## src/rtl/hello_cnt_sched.sv

```systemverilog
// hello_cnt_sched: round-robin time-sharing of the hello down-counter between NREQ requesters.
// Define HELLO_CNT_SCHED_ASSERT_EN to compile in embedded immediate assertions.
module hello_cnt_sched #(
  parameter int NREQ  = 4,
  parameter int CNT_W = 11
) (
  input  logic                    clk,
  input  logic                    rst,
  input  logic [NREQ-1:0]         req,
  input  logic [NREQ*CNT_W-1:0]   len,
  output logic [NREQ-1:0]         gnt,
  output logic [NREQ-1:0]         done,
  output logic                    busy,
  output logic [CNT_W-1:0]        cnt
);
  localparam int IW = $clog2(NREQ);
  typedef enum logic [1:0] {IDLE, RUN, DONE} state_t;
  state_t state, state_n;
  logic [IW-1:0] rr_ptr, rr_n, own, own_n, win, idx;
  logic found;
  logic [NREQ-1:0] gnt_n;
  logic [CNT_W-1:0] cnt_n, len_w;
  // Search starts just past the last owner so contenders alternate.
  always_comb begin
    found = 1'b0;
    win = rr_ptr;
    idx = rr_ptr;
    for (int k = 1; k <= NREQ; k++) begin
      idx = IW'((int'(rr_ptr) + k) % NREQ);
      if (!found && req[idx]) begin
        found = 1'b1;
        win = idx;
      end
    end
  end
  assign len_w = len[win*CNT_W +: CNT_W];
  assign done  = (state == DONE) ? gnt : '0;
  assign busy  = (state != IDLE);
  always_comb begin
    state_n = state;
    gnt_n = gnt;
    cnt_n = cnt;
    rr_n = rr_ptr;
    own_n = own;
    case (state)
      IDLE: if (found) begin
        gnt_n = NREQ'(1) << win;
        cnt_n = len_w;
        own_n = win;
        state_n = (len_w != '0) ? RUN : DONE;
      end
      RUN: if (!req[own]) begin
        state_n = IDLE;
        gnt_n = '0;
        rr_n = own;
      end else begin
        cnt_n = cnt - CNT_W'(1);
        state_n = (cnt == CNT_W'(1)) ? DONE : RUN;
      end
      DONE: begin
        state_n = IDLE;
        gnt_n = '0;
        rr_n = own;
      end
      default: begin
        state_n = IDLE;
        gnt_n = '0;
      end
    endcase
  end
  always_ff @(posedge clk) begin
    if (!rst) begin
      state <= IDLE;
      gnt <= '0;
      cnt <= '0;
      rr_ptr <= IW'(NREQ - 1);
      own <= '0;
    end else begin
      state <= state_n;
      gnt <= gnt_n;
      cnt <= cnt_n;
      rr_ptr <= rr_n;
      own <= own_n;
    end
  end
`ifdef HELLO_CNT_SCHED_ASSERT_EN
  logic [CNT_W-1:0] len_q;
  logic done_q;
  always_ff @(posedge clk) begin
    if (!rst) begin
      len_q <= '0;
      done_q <= 1'b0;
    end else begin
      if (state == IDLE && found) len_q <= len_w;
      done_q <= |done;
      assert ($onehot0(gnt)) else $error("gnt not one-hot0: %b", gnt);
      assert ((done & ~gnt) == '0) else $error("done %b outside gnt %b", done, gnt);
      assert (!(done_q && |done)) else $error("done high two cycles");
      assert (cnt <= len_q) else $error("cnt %0d exceeds len %0d", cnt, len_q);
      assert (busy == (gnt != '0)) else $error("busy/gnt disagree");
      assert (state == IDLE || state == RUN || state == DONE) else $error("illegal state");
    end
  end
`endif
endmodule

```

## config.mk

```make
export PLATFORM = ihp-sg13g2
export DESIGN_NAME = hello_cnt_sched
export DESIGN_NICKNAME = d
export VERILOG_FILES = /design/src/rtl/hello_cnt_sched.sv
export SDC_FILE = /design/constraint.sdc
export NUM_CORES = 1
export LEC_CHECK = 0
export ABC_CLOCK_PERIOD_IN_PS = 1200
export BUFFER_PORTS_ARGS = -buffer_cell sg13g2_buf_4
export CAP_MARGIN = 10
export CORE_UTILIZATION = 50
export DETAILED_ROUTE_END_ITERATION = 10
export PLACE_DENSITY = 0.78
export SLEW_MARGIN = 20
export SYNTH_ARGS = -nofsm -noshare
export SYNTH_HDL_FRONTEND = slang
export SYNTH_SLANG_ARGS = --single-unit
export TNS_END_PERCENT = 5
```

## constraint.sdc

```tcl
create_clock -name clk -period 1.2 [get_ports clk]
set_clock_uncertainty 0.05 [all_clocks]
set_input_delay 0.18 -clock clk [delete_from_list [all_inputs] [get_ports clk]]
set_output_delay 0.18 -clock clk [all_outputs]
set_load 0.1 [all_outputs]
```

-- Yosys cells after proc, flatten, opt, wreduce, memory -nomap -nowiden
Index checks and enable logic that the tools add are counted.
- add/subtract/negate cells: 5
- multiply operators: 1
- div/mod/pow operators: 0
- magnitude comparators: 5
- eq/ne operators: 6
- shift operators: 2
- multiplexer cells: 32
- bitwise operators: 0
- reduce and logical (&&, ||, !) cells: 15
- operator list (cell ; number):
    44-bit by 7-bit indexed part select with 11-bit output ; 1
    11-bit two-way mux ; 2
    11-bit one-hot mux with 2 select lines ; 1
    2-bit two-way mux ; 9
    2-bit by 3-bit less-than comparator with 1-bit output (second input constant) ; 5
    4-bit two-way mux ; 3
    11-bit by 1-bit == test with 1-bit output (second input constant) ; 1
    11-bit nonzero test ; 1
    11-bit by 1-bit subtractor with 11-bit output (second input constant) ; 1
    1-bit binary-select mux with 2-bit select ; 5
    1-bit two-way mux ; 9
    2-bit one-hot mux with 2 select lines ; 2
    4-bit one-hot mux with 2 select lines ; 1
    2-bit by 4-bit multiplier with 6-bit output (second input constant) ; 1
    2-bit != test (second input constant) ; 3
    2-bit AND reduction ; 3
    2-bit nonzero test ; 3
    2-bit by 1-bit adder with 2-bit output (second input constant) ; 2
    2-bit adder (second input constant) ; 2
    1-bit by 2-bit left shift with 4-bit output (first input constant) ; 1
    1-bit logical AND ; 3
    1-bit zero test ; 3
    3-bit AND reduction ; 1
    2-bit by 1-bit == test with 1-bit output (second input constant) ; 1
    2 further kinds ; 2
- bits in registers: 21
- latch bits: 0
- memory bits (writable): 0
- ROM bits: 0
- word-level logic and storage cells: 71
- memories kept: 0

-- Logic depth before layout (Yosys ltp)
Gate-level depths: netlist (run 1).
- depth after elaboration: 19
- mapped depth: 10
- mapped depth without buffers: 7

-- Worst setup path after synthesis (run 1)
Ideal clock, no wire load.
- path type: reg-to-reg
- from: reg cnt[0]
- to: reg cnt[6]
- arrival time: 1.387 ns
- data required time: 1.024 ns
- path slack: -0.363 ns
- cell stages (with the launch flop): 8
- path buffers: 0
- clock period less this slack: 1.563 ns
- path through: dfrbpq_1 nor3_2 nand2b_1 nor3_1 nor2b_1 mux2_1 a22oi_1 nor2_1
- cells in the longest elaborated chain, start to end: 3
- RTL lines (element ; line ; text):
    start: declaration ; 14 ; output logic [CNT_W-1:0] cnt
    start signal: assignment ; 81 ; cnt <= cnt_n;
    11-bit by 1-bit subtractor with 11-bit output ; 57 ; cnt_n = cnt - CNT_W'(1);
    11-bit two-way mux ; 52 ; RUN: if (!req[own]) begin
    11-bit one-hot mux with 2 select lines ; 45 ; case (state)
Every way passes these cells. The select of a mux whose other input is x is not followed.
A chain may end at the register's enable or synchronous reset.

-- Worst setup path after layout (run 1)
- from: reg rr_ptr[0]
- to: reg state[0]
- cells in the longest elaborated chain, start to end: 19
- elaborated cells between the ends (all ways): 33
- classes of those cells: add/sub: 4; mul: 1; eq/ne: 1; shift: 1; mux: 19; reduce/logical: 7
- RTL lines (element ; line ; text):
    start: declaration ; 19 ; logic [IW-1:0] rr_ptr, rr_n, own, own_n, win, idx;
    start signal: assignment ; 76 ; rr_ptr <= IW'(NREQ - 1);
    start signal: assignment ; 82 ; rr_ptr <= rr_n;
    2-bit by 1-bit adder with 2-bit output ; 29 ; idx = IW'((int'(rr_ptr) + k) % NREQ);
    1-bit binary-select mux with 2-bit select ; 30 ; if (!found && req[idx]) begin
    1-bit two-way mux (implied by the code) ; 30 ;
    1-bit two-way mux ; 30 ;
    1-bit zero test ; 30 ;
    1-bit logical AND ; 30 ;
    1-bit two-way mux ; 30 ;
    1-bit zero test ; 30 ;
    (+3 left out) ; -- ;
    1-bit logical AND ; 30 ;
    2-bit two-way mux ; 30 ;
    2-bit by 4-bit multiplier with 6-bit output ; 36 ; assign len_w = len[win*CNT_W +: CNT_W];
    44-bit by 7-bit indexed part select with 11-bit output ; 36 ;
    11-bit nonzero test ; 50 ; state_n = (len_w != '0) ? RUN : DONE;
    2-bit two-way mux ; 50 ;
    2-bit two-way mux ; 46 ; IDLE: if (found) begin
    2-bit one-hot mux with 2 select lines ; 45 ;
    end signal: assignment ; 79 ; state <= state_n;
    end: declaration ; 18 ; state_t state, state_n;
Several ways; a longest one is shown, not always the timed one. The select of a mux whose other input is x is not followed.

==> out/results.ini, run 1 <==
[run_status]
status=finished, violations left
violations=negative setup slack

[sta]
finalSetupTns_ns=-2.46
finalCriticalPeriod_ns=1.52
max_freq_mhz=658
setup_viol=13
slew_headroom_pct=91.7
hold_viol_final=0
final.period_utilization_pct=127
setup_ws_ns=-0.319
rsz0062_at_grt=yes
drv_fanout=0
tightest_slew_ns=0.209
slew_violations=0

[final_layout]
antenna_cells=0
layout.cells.non_filler=534
area_delta_synth_final_pct=55.1
layout.nets=583
post_route_cells_drive_above_1_share_pct=27.7

[place]
pre_cts_slack_ns=-0.395
dpl.cell_count=521
gp_congestion=0.550
io_buffers=69
dpl.hpwl_mm=10.2

[drt]
wl_mm=12.5
drc_errors=0
dr.first_iter.drc_count=240
wire_per_inst_microns=23.4
dr_total_vias=3321
dr.pass1.iters=5
drtAntennaViolNets=0
vias_per_cell=6.22

[power_and_ir_drop]
pwr_density_cell_nw_per_um2=485
total_power_w=0.00322
ir_drop_mv=7.29
leakage_nw=164

[floorplan]
io_pins=70
dieHeight_microns=128
dieWidth_microns=128
rows=24
die_area_sq_um=16300
nWellTaps=0
core_region_area_sq_um=8360
start_util_pct=51.2

[hold_path]
min_delay_path_depth=2
min_path_type=input pin to flip-flop

[global_route]
grt_overflow=0
grt_pass1_vias=3105
grt_max_degree=9
grt_use_total_pct=10.3
grt_pass1_wl_mm=19.4
antenna_found_initial=0

[worst_setup_path]
cp_max_fo=7
setup.worst_path.start_class=flip-flop
ff2ff_path_depth=10
crit_arrival_ns=1.55
crit_type=flip-flop to flip-flop
cp-end-kind=flip-flop
required_ns=1.23

[synthesis]
synth_ff_type=dfrbpq_1
synth_seq_cells=21
yosys_warnings=1
yosysUniqueCellTypes=29
synthCells=349
syn_area_per_cell_sq_um=12.3
synth.cell_area_sq_um=4280
yosysSeqAreaShare_pct=24.0

[clock_network]
cts_buffers=5
clk_pin_slew_worst_paths_ns=0.05
clockBufferDepth=2
cts_root_buf=buf_4
worstSkewPairLatency_ns=0.19
htreeDepth=2
clock_sinks=21
cts_tree=done

[run]
drv_cap=0

state kept, by name (all words and copies together), names as in the netlist:
| register | cells |
|---|---|
| own | 2 |
| gnt | 4 |
| cnt | 11 |
| rr_ptr | 2 |
| state | 2 |
cell usage after synthesis (2+ instances only):
| cell type | number | area (sq um) |
|---|---|---|
| nand4_1 | 63 | 686 |
| o21ai_1 | 57 | 517 |
| and2_1 | 28 | 254 |
| nor2b_1 | 26 | 236 |
| buf_1 | 24 | 174 |
| nor2_1 | 24 | 174 |
| dfrbpq_1 | 21 | 1030 |
| mux2_1 | 13 | 236 |
| nand2_1 | 13 | 94.3 |
| a21oi_1 | 12 | 109 |
| a22oi_1 | 10 | 108 |
| buf_2 | 7 | 63.5 |
| nand2b_1 | 7 | 63.5 |
| nor3_1 | 7 | 63.5 |
| inv_1 | 6 | 32.7 |
| nand3_1 | 5 | 45.4 |
| nor4_1 | 5 | 54.4 |
| a21o_1 | 4 | 50.8 |
| or2_1 | 3 | 27.2 |
| a221oi_1 | 2 | 29.0 |
| buf_4 | 2 | 29.0 |
| mux4_1 | 2 | 76.2 |
| nor4_2 | 2 | 43.5 |
where the power goes:
| group | switching [W] | internal, W |
|---|---|---|
| clock network | 0.000172 | 0.000161 |
| registers | 0.0000704 | 0.00109 |
| logic | 0.000962 | 0.000767 |
| total | 0.00120 | 0.00201 |
layout by cell type, fill, tap and decap left out:
cell	netlist	routed
inv_2	1	1
or2_1	3	3
nand2_1	13	13
buf_16	0	3
nor2b_1	26	25
nor2_1	24	23
nand4_1	63	63
a22oi_1	10	10
buf_1	24	78
buf_2	7	12
dfrbpq_1	21	12
a21oi_1	12	10
nand2b_1	7	6
nor2_2	0	1
tiehi	1	21
a21o_1	4	4
nor4_1	5	4
nor3_2	1	3
mux4_1	2	2
o21ai_1	57	57
dfrbpq_2	0	9
a21oi_2	0	2
nor4_2	2	3
nand3_1	5	5
nor3_1	7	5
and2_1	28	28
buf_8	1	11
a221oi_1	2	2
nor2b_2	1	2
or4_1	1	1
inv_1	6	9
mux2_1	13	5
nand2b_2	0	1
buf_4	2	92
mux2_2	0	8
final cells by class:
class | count | area (sq um)
clock buffers | 5 | 72.6
repair buffers | 191 | 2330
inverters | 7 | 39.9
flip-flops and latches | 21 | 1050
tie cells | 21 | 152
fillers | 378 | 1730
clock inverters | 3 | 16.3
multi-input cells | 286 | 2980
logic make-up after synthesis:
| logic type | count (synthesis) | share of synthesized area [%] |
|---|---|---|
| AND/OR/NAND/NOR | 186 | 41.7 |
| AO/OA/AOI/OAI | 85 | 19.0 |
| buffers and inverters | 41 | 7.72 |
| flip-flops | 21 | 24.0 |
| multiplexers | 15 | 7.29 |
| other | 1 | 0.170 |
final timing paths:
| kind | slack (ns) | to | startpoint |
|---|---|---|---|
| max | -0.32 | state[0] | rr_ptr[0] |
| min | 0.12 | rr_ptr[1] | rst |
| max reg2reg | -0.32 | state[0] | rr_ptr[0] |
| min reg2reg | 0.28 | own[1] | own[1] |
worst max-delay path, cell delays in order (launching register included):
cell and delay, ns:
dfrbpq_2 0.21, nor2b_1 0.07, buf_4 0.10, buf_4 0.08
o21ai_1 0.10, nand4_1 0.14, mux2_1 0.18, buf_1 0.09
nor4_1 0.14, nand4_1 0.14, and2_1 0.10
routing by layer:
layer   vias to the layer above  wire length (microns)  global-route usage [%]
Metal5                        -                      0                       0
Metal4                        0                    940                   0.618
Metal1                     1660                      -                       -
Metal3                      189                   5160                    15.4
Metal2                     1472                   6400                    26.6
stage by stage:
stage                     cell area [sq um]  hold WS [ns]  utilization, %
after floorplan                        4450         0.211               -
after global placement                 6370         0.260            76.2
after CTS                              6580         0.116            78.7
after detailed placement               6380         0.272            76.3
after global routing                   6640         0.111            79.4
final                                  6640         0.117            79.4
what timing repair did:
| action | 4_1_cts | 5_1_grt |
|---|---|---|
| pin swaps | 25 | 10 |
| gates resized for setup | 15 | 10 |
| hold buffers | 0 | 0 |
| endpoints found under the setup margin | 13 | 24 |
| gates cloned | 0 | 0 |
| setup buffers | 4 | 1 |
Note: power is estimated with default switching activity, not from simulation.
==> inputs of run 2 (changes only) <==
- ABC_AREA: not set -> 1
- CORE_UTILIZATION: 50 -> 48
- MAX_ROUTING_LAYER: not set -> Metal4
- TNS_END_PERCENT: 5 -> 30
==> run 2 against run 1 <==
Effect of this change: the run still ends with negative setup slack unresolved; global-route usage rose by 3.5 points; via count is 19% lower; largest power group unchanged; highest routed layer unchanged; critical path depth up 7; flip-flop and latch count stayed put.
==> out/results.ini, run 2 <==
[hold_path]
hold_start=rst
min_path_type=input pin to flip-flop

[sta]
finalSetupTns_ns=-8.30
setup_viol=19
finalCriticalPeriod_ns=1.79
setup_ws_ns=-0.594
rsz0062_at_grt=yes
drv_fanout=0
hold_viol_final=0
tightest_slew_ns=0.281
slew_violations=0
max_freq_mhz=557
final.period_utilization_pct=150
slew_headroom_pct=88.8

[run_status]
status=finished, violations left
violations=negative setup slack

[place]
dpl.hpwl_mm=8.34
gp_congestion=0.738
pre_cts_slack_ns=-0.573
io_buffers=69

[synthesis]
yosys_warnings=1
synthTopCellsByCount=nand2_1, nor2_1, a21oi_1
yosysUniqueCellTypes=26
synth_ff_type=dfrbpq_1
syn_area_per_cell_sq_um=11.2
synth_most_common_cell=nand2_1
yosysTopAreaCell=dfrbpq_1
synth.area.top_cells=dfrbpq_1, nand2_1, nor2_1
synthCells=304
yosysSeqAreaShare_pct=30.2
yosysTopAreaCellShare_pct=30.2
synth.cell_area_sq_um=3410
synth_seq_cells=21

[run]
drv_cap=0

[drt]
drtAntennaViolNets=0
dr.pass1.iters=4
dr_total_vias=2685
drc_errors=0
wire_per_inst_microns=21.6
vias_per_cell=5.44
wl_mm=10.7
dr.first_iter.drc_count=172

[final_layout]
top_regs=cnt: 11 flops, gnt: 4 flops
largest_reg_flops=11
mostFrequentLayoutCells=buf_1, buf_4, nand2_1
layout.nets=543
top_register=cnt
final_common_cell=buf_1
antenna_cells=0
area_delta_synth_final_pct=66.3
post_route_cells_drive_above_1_share_pct=33.2

[worst_setup_path]
cp-end-kind=flip-flop
rr_startpoint=rr_ptr[0]
setup.worst_path.start_class=flip-flop
crit_arrival_ns=1.81
critPathSlowestCell=dfrbpq_2
cp_max_fo=8
crit_chain=buf_8 -> inv_8 -> nand2_1 -> nand2_1 -> nand2_2 -> a21oi_2 -> xnor2_1 -> buf_1 -> nor2_2 -> buf_8 -> nand2_2 -> nand2_2 -> nor2_2 -> nand2_2 -> nor2_2 -> nand4_1 -> a21oi_1
crit_family=simple AND/OR/NAND/NOR gates
path_buf_inv=4
cp_common_cell=nand2_2
required_ns=1.22
crit_type=flip-flop to flip-flop
crit_start=rr_ptr[0]
max_stage_delay_ns=0.19

[global_route]
grt_overflow=0
antenna_found_initial=0
grt_pass1_wl_mm=15.9
grt_pass1_vias=2629
grt_use_total_pct=13.8
grt_max_degree=9

[floorplan]
core_region_area_sq_um=6670
rows=21
dieWidth_microns=119
die_area_sq_um=14200
dieHeight_microns=119
io_pins=70
start_util_pct=51.2
nWellTaps=0

[clock_network]
cts_tree=done
clockBufferDepth=2
clk_pin_slew_worst_paths_ns=0.05
worstSkewPairLatency_ns=0.19
cts_buffers=5
htreeDepth=2
cts_root_buf=buf_4
clock_sinks=21

[power_and_ir_drop]
leakage_nw=111
pwr_density_cell_nw_per_um2=1300
ir_drop_mv=18.7

## run 2: cell types whose count changed after synthesis, moves of 13 or more
cell / change
nand2_1: +83
nand4_1: -61
o21ai_1: -36
and2_1: -28
buf_1: -19
nand3_1: +18
nor2b_1: -18
a21oi_1: +15
inv_1: +15
nor2_1: +14
mux2_1: -13
## run 2: path summary, 6_finish.rpt
check,end,slack (ns),cells after the start
worst min-delay path,cnt[3],0.13,3
worst max register to register,state[1],-0.59,17
worst min register to register,gnt[3],0.27,2
worst max-delay path,state[1],-0.59,17
## run 2: layout make-up
class                           instances  area (sq um)
Multi-Input combinational cell        253          2340
Timing Repair Buffer                  169          1910
Sequential cell                        21          1040
Fill cell                             286           996
Tie cell                               21           152
Inverter                               22           142
Clock buffer                            5          72.6
Clock inverter                          3          16.3
## run 2: through the flow
| step | util [%] | cell area, sq um | hold WS (ns) | instances | power [W] |
|---|---|---|---|---|---|
| floorplan | - | 3620 | 0.217 | 324 | 0.00432 |
| global placement | 78.8 | 5250 | 0.248 | 471 | 0.00599 |
| detailed placement | 78.8 | 5250 | 0.256 | 471 | 0.00611 |
| CTS | 81.3 | 5420 | 0.120 | 487 | 0.00661 |
| global route | 85.1 | 5670 | 0.121 | 494 | 0.00787 |
| finish | 85.1 | 5670 | 0.130 | 494 | 0.00736 |
## run 2: report_power, final
part | internal, W | total [W] | switching (W)
clock | 0.000162 | 0.000340 | 0.000178
sequential | 0.00129 | 0.00142 | 0.000127
combinational | 0.00234 | 0.00560 | 0.00326
## run 2: worst min-delay path: stages
cell and delay [ns]:
buf_4 0.08, o21ai_1 0.05, a21oi_1 0.03
## run 2: metal layers
metal	track usage, %	wire length [microns]
Metal3	15.0	4390
Metal2	26.0	5570
Metal5	-	0
Metal4	0	715
## run 2: timing repair
item                                    in CTS  in global routing
hold buffers                                 0                  0
resized for setup                            7                 44
endpoints found under the setup margin      19                 20
setup buffers                                8                  8
pin swaps                                    3                 27
## run 2: kinds of logic after synthesis
kind of cell / Yosys count / synth area share [%]
AND/OR/NAND/NOR: 190 / 44.7
AO/OA/AOI/OAI: 55 / 15.6
buffers and inverters: 29 / 5.90
flip-flops: 21 / 30.2
XOR/XNOR: 8 / 3.40
other: 1 / 0.213
==> inputs of run 3 (changes only) <==
- CELL_PAD_IN_SITES_DETAIL_PLACEMENT: not set -> 0
- CELL_PAD_IN_SITES_GLOBAL_PLACEMENT: not set -> 1
- CORE_UTILIZATION: 48 -> 34
- PLACE_DENSITY: 0.78 -> not set
- PLACE_DENSITY_LB_ADDON: not set -> 0.1
==> run 3 against run 2 <==
Effect of this change: the run still ends with negative setup slack unresolved; first-iteration DRC count decreased by 32%; cell count rose by 2.4%; sequential share of layout area fell by 0.33 points; global-route usage down 3.7 points; hold slack got worse by 0.014 ns; register-to-register slack is essentially flat; fmax up 0.64%; count of clock-buffer cells in the layout unchanged; routed wire length decreased by 8.9%; flip-flop and latch count unchanged; final area rose by 1.9%; largest power group unchanged.
==> out/results.ini, run 3 (synthesis gave the netlist of run 2 again) <==
[power_and_ir_drop]
power.net_switching_w=0.00345
p_seq_share_pct=19.3
pwr_density_cell_nw_per_um2=1260
p_comb_share_pct=76.1
p_clk_share_pct=4.6
ir_drop_mv=33.4
p_int_w=0.00380
leakage_nw=287
p_sw_share_pct=47.6
total_power_w=0.00725

[floorplan]
rows=26
core_region_area_sq_um=9810
start_util_pct=34.8
io_pins=70
dieWidth_microns=135
dieHeight_microns=135
nWellTaps=0
die_area_sq_um=18300

[clock_network]
clock_sinks=21
cts_buffers=5
htreeDepth=2
worstSkewPairLatency_ns=0.20
clockBufferDepth=2
clk_pin_slew_worst_paths_ns=0.05
cts_tree=done
ctsHoldBuffers=0
cts_root_buf=buf_4

[place]
pre_cts_slack_ns=-0.544
gp_congestion=0.702
placed_cell_area_sq_um=5270
io_buffers=69
dpl.hpwl_mm=7.88

[global_route]
antenna_found_initial=0
grt_pass1_wl_mm=14.9
grt_max_degree=9
grt_pass1_vias=2548
grt_overflow=0
grt_use_total_pct=10.1

[drt]
vias_per_cell=4.76
wl_mm=9.74
wire_per_inst_microns=19.2
dr_total_vias=2407
drc_errors=0
drtAntennaViolNets=0
dr.pass1.iters=4
dr.first_iter.drc_count=117

[worst_setup_path]
cp-end-kind=flip-flop
required_ns=1.23
setup.worst_path.start_class=flip-flop
cp_common_cell=nand2_2
crit_chain=buf_8 -> xor2_1 -> nand2_2 -> buf_2 -> nand2_2 -> nor2b_1 -> nand2_2 -> nand2_2 -> nor2_2 -> buf_2 -> nand2_1 -> nand2_2 -> nor2_1 -> nand2_2 -> nor2b_2 -> nand4_1 -> a21oi_1
cp_max_fo=8
crit_arrival_ns=1.81
critPathSlowestCell=dfrbpq_2
max_stage_delay_ns=0.20
crit_type=flip-flop to flip-flop

[sta]
rsz0062_at_grt=yes
tightest_slew_ns=0.227
setup_ws_ns=-0.583
hold_viol_final=0
setup_viol=19
drv_fanout=0
slew_headroom_pct=90.9
final.period_utilization_pct=149
finalCriticalPeriod_ns=1.78
slew_violations=0
max_freq_mhz=561

[final_layout]
final_area_sq_um=5780
antenna_cells=0
post_route_cells_drive_above_1_share_pct=36.0
layout.nets=555
mostFrequentLayoutCells=buf_1, buf_4, nand2_1
largest_reg_flops=11
top_register=cnt
area_delta_synth_final_pct=69.4
top_regs=cnt: 11 flops, gnt: 4 flops
final_common_cell=buf_1
fillers=599

[run]
drv_cap=0

[hold_path]
min_path_type=input pin to flip-flop

[run_status]
violations=negative setup slack
status=finished, violations left

run 3: area by class of cell:
type / instances / area (sq um) / share of cell area [%]
multi-input cells: 253 / 2390 / 41.3
inverters: 22 / 145 / 2.51
clock buffers: 5 / 72.6 / 1.26
repair buffers: 181 / 1970 / 34.0
tie cells: 21 / 152 / 2.64
flip-flops and latches: 21 / 1040 / 18.0
clock inverters: 3 / 16.3 / 0.283
run 3: worst max-delay path, delay by kind of cell, from the launching register on:
| kind | cells | cell delay (ns) |
|---|---|---|
| AOI/OAI and AO/OA | 1 | 0.08 |
| xor gates and xnor gates | 1 | 0.15 |
| buffers and inverters | 3 | 0.29 |
| DFF | 1 | 0.20 |
| and+or+nand+nor | 12 | 0.88 |
run 3: worst paths after layout:
check | start | to | slack, ns | cells past startpoint
worst max-delay path | rr_ptr[0] | state[1] | -0.58 | 17
worst min-delay path | rst | cnt[4] | 0.12 | 3
worst max register to register | rr_ptr[0] | state[1] | -0.58 | 17
worst min register to register | cnt[2] | cnt[2] | 0.27 | 2
run 3: repair_timing:
item | in CTS | in global routing
setup buffers | 10 | 13
gates resized for setup | 22 | 46
endpoints found under the setup margin | 19 | 24
pin swaps | 20 | 32
endpoints found under the hold margin | 0 | 0
run 3: power by group through the flow:
stage | combinational (W) | sequential (W) | clock, W
after floorplan | 0.00230 | 0.00202 | 0
after global placement | 0.00466 | 0.00141 | 0
final | 0.00552 | 0.00140 | 0.000335
after CTS | 0.00494 | 0.00140 | 0.000341
after detailed placement | 0.00467 | 0.00141 | 0
after global routing | 0.00605 | 0.00142 | 0.000375
run 3: through the flow:
stage	util [%]	setup TNS, ns	instances	hold slack, ns
after global routing	58.9	-11.13	506	0.109
after detailed placement	53.7	-7.38	478	0.261
after global placement	53.7	-6.82	478	0.251
after floorplan	-	-5.38	324	0.217
final	58.9	-8.19	506	0.116
after CTS	56.2	-7.29	496	0.114
run 3: metal layers:
| metal | wire, microns | vias up | global-route usage, % |
|---|---|---|---|
| Metal4 | 91 | 0 | 0 |
| Metal1 | - | 1390 | - |
| Metal2 | 5020 | 1000 | 17.0 |
| Metal3 | 4620 | 17 | 12.5 |
| Metal5 | 0 | - | - |
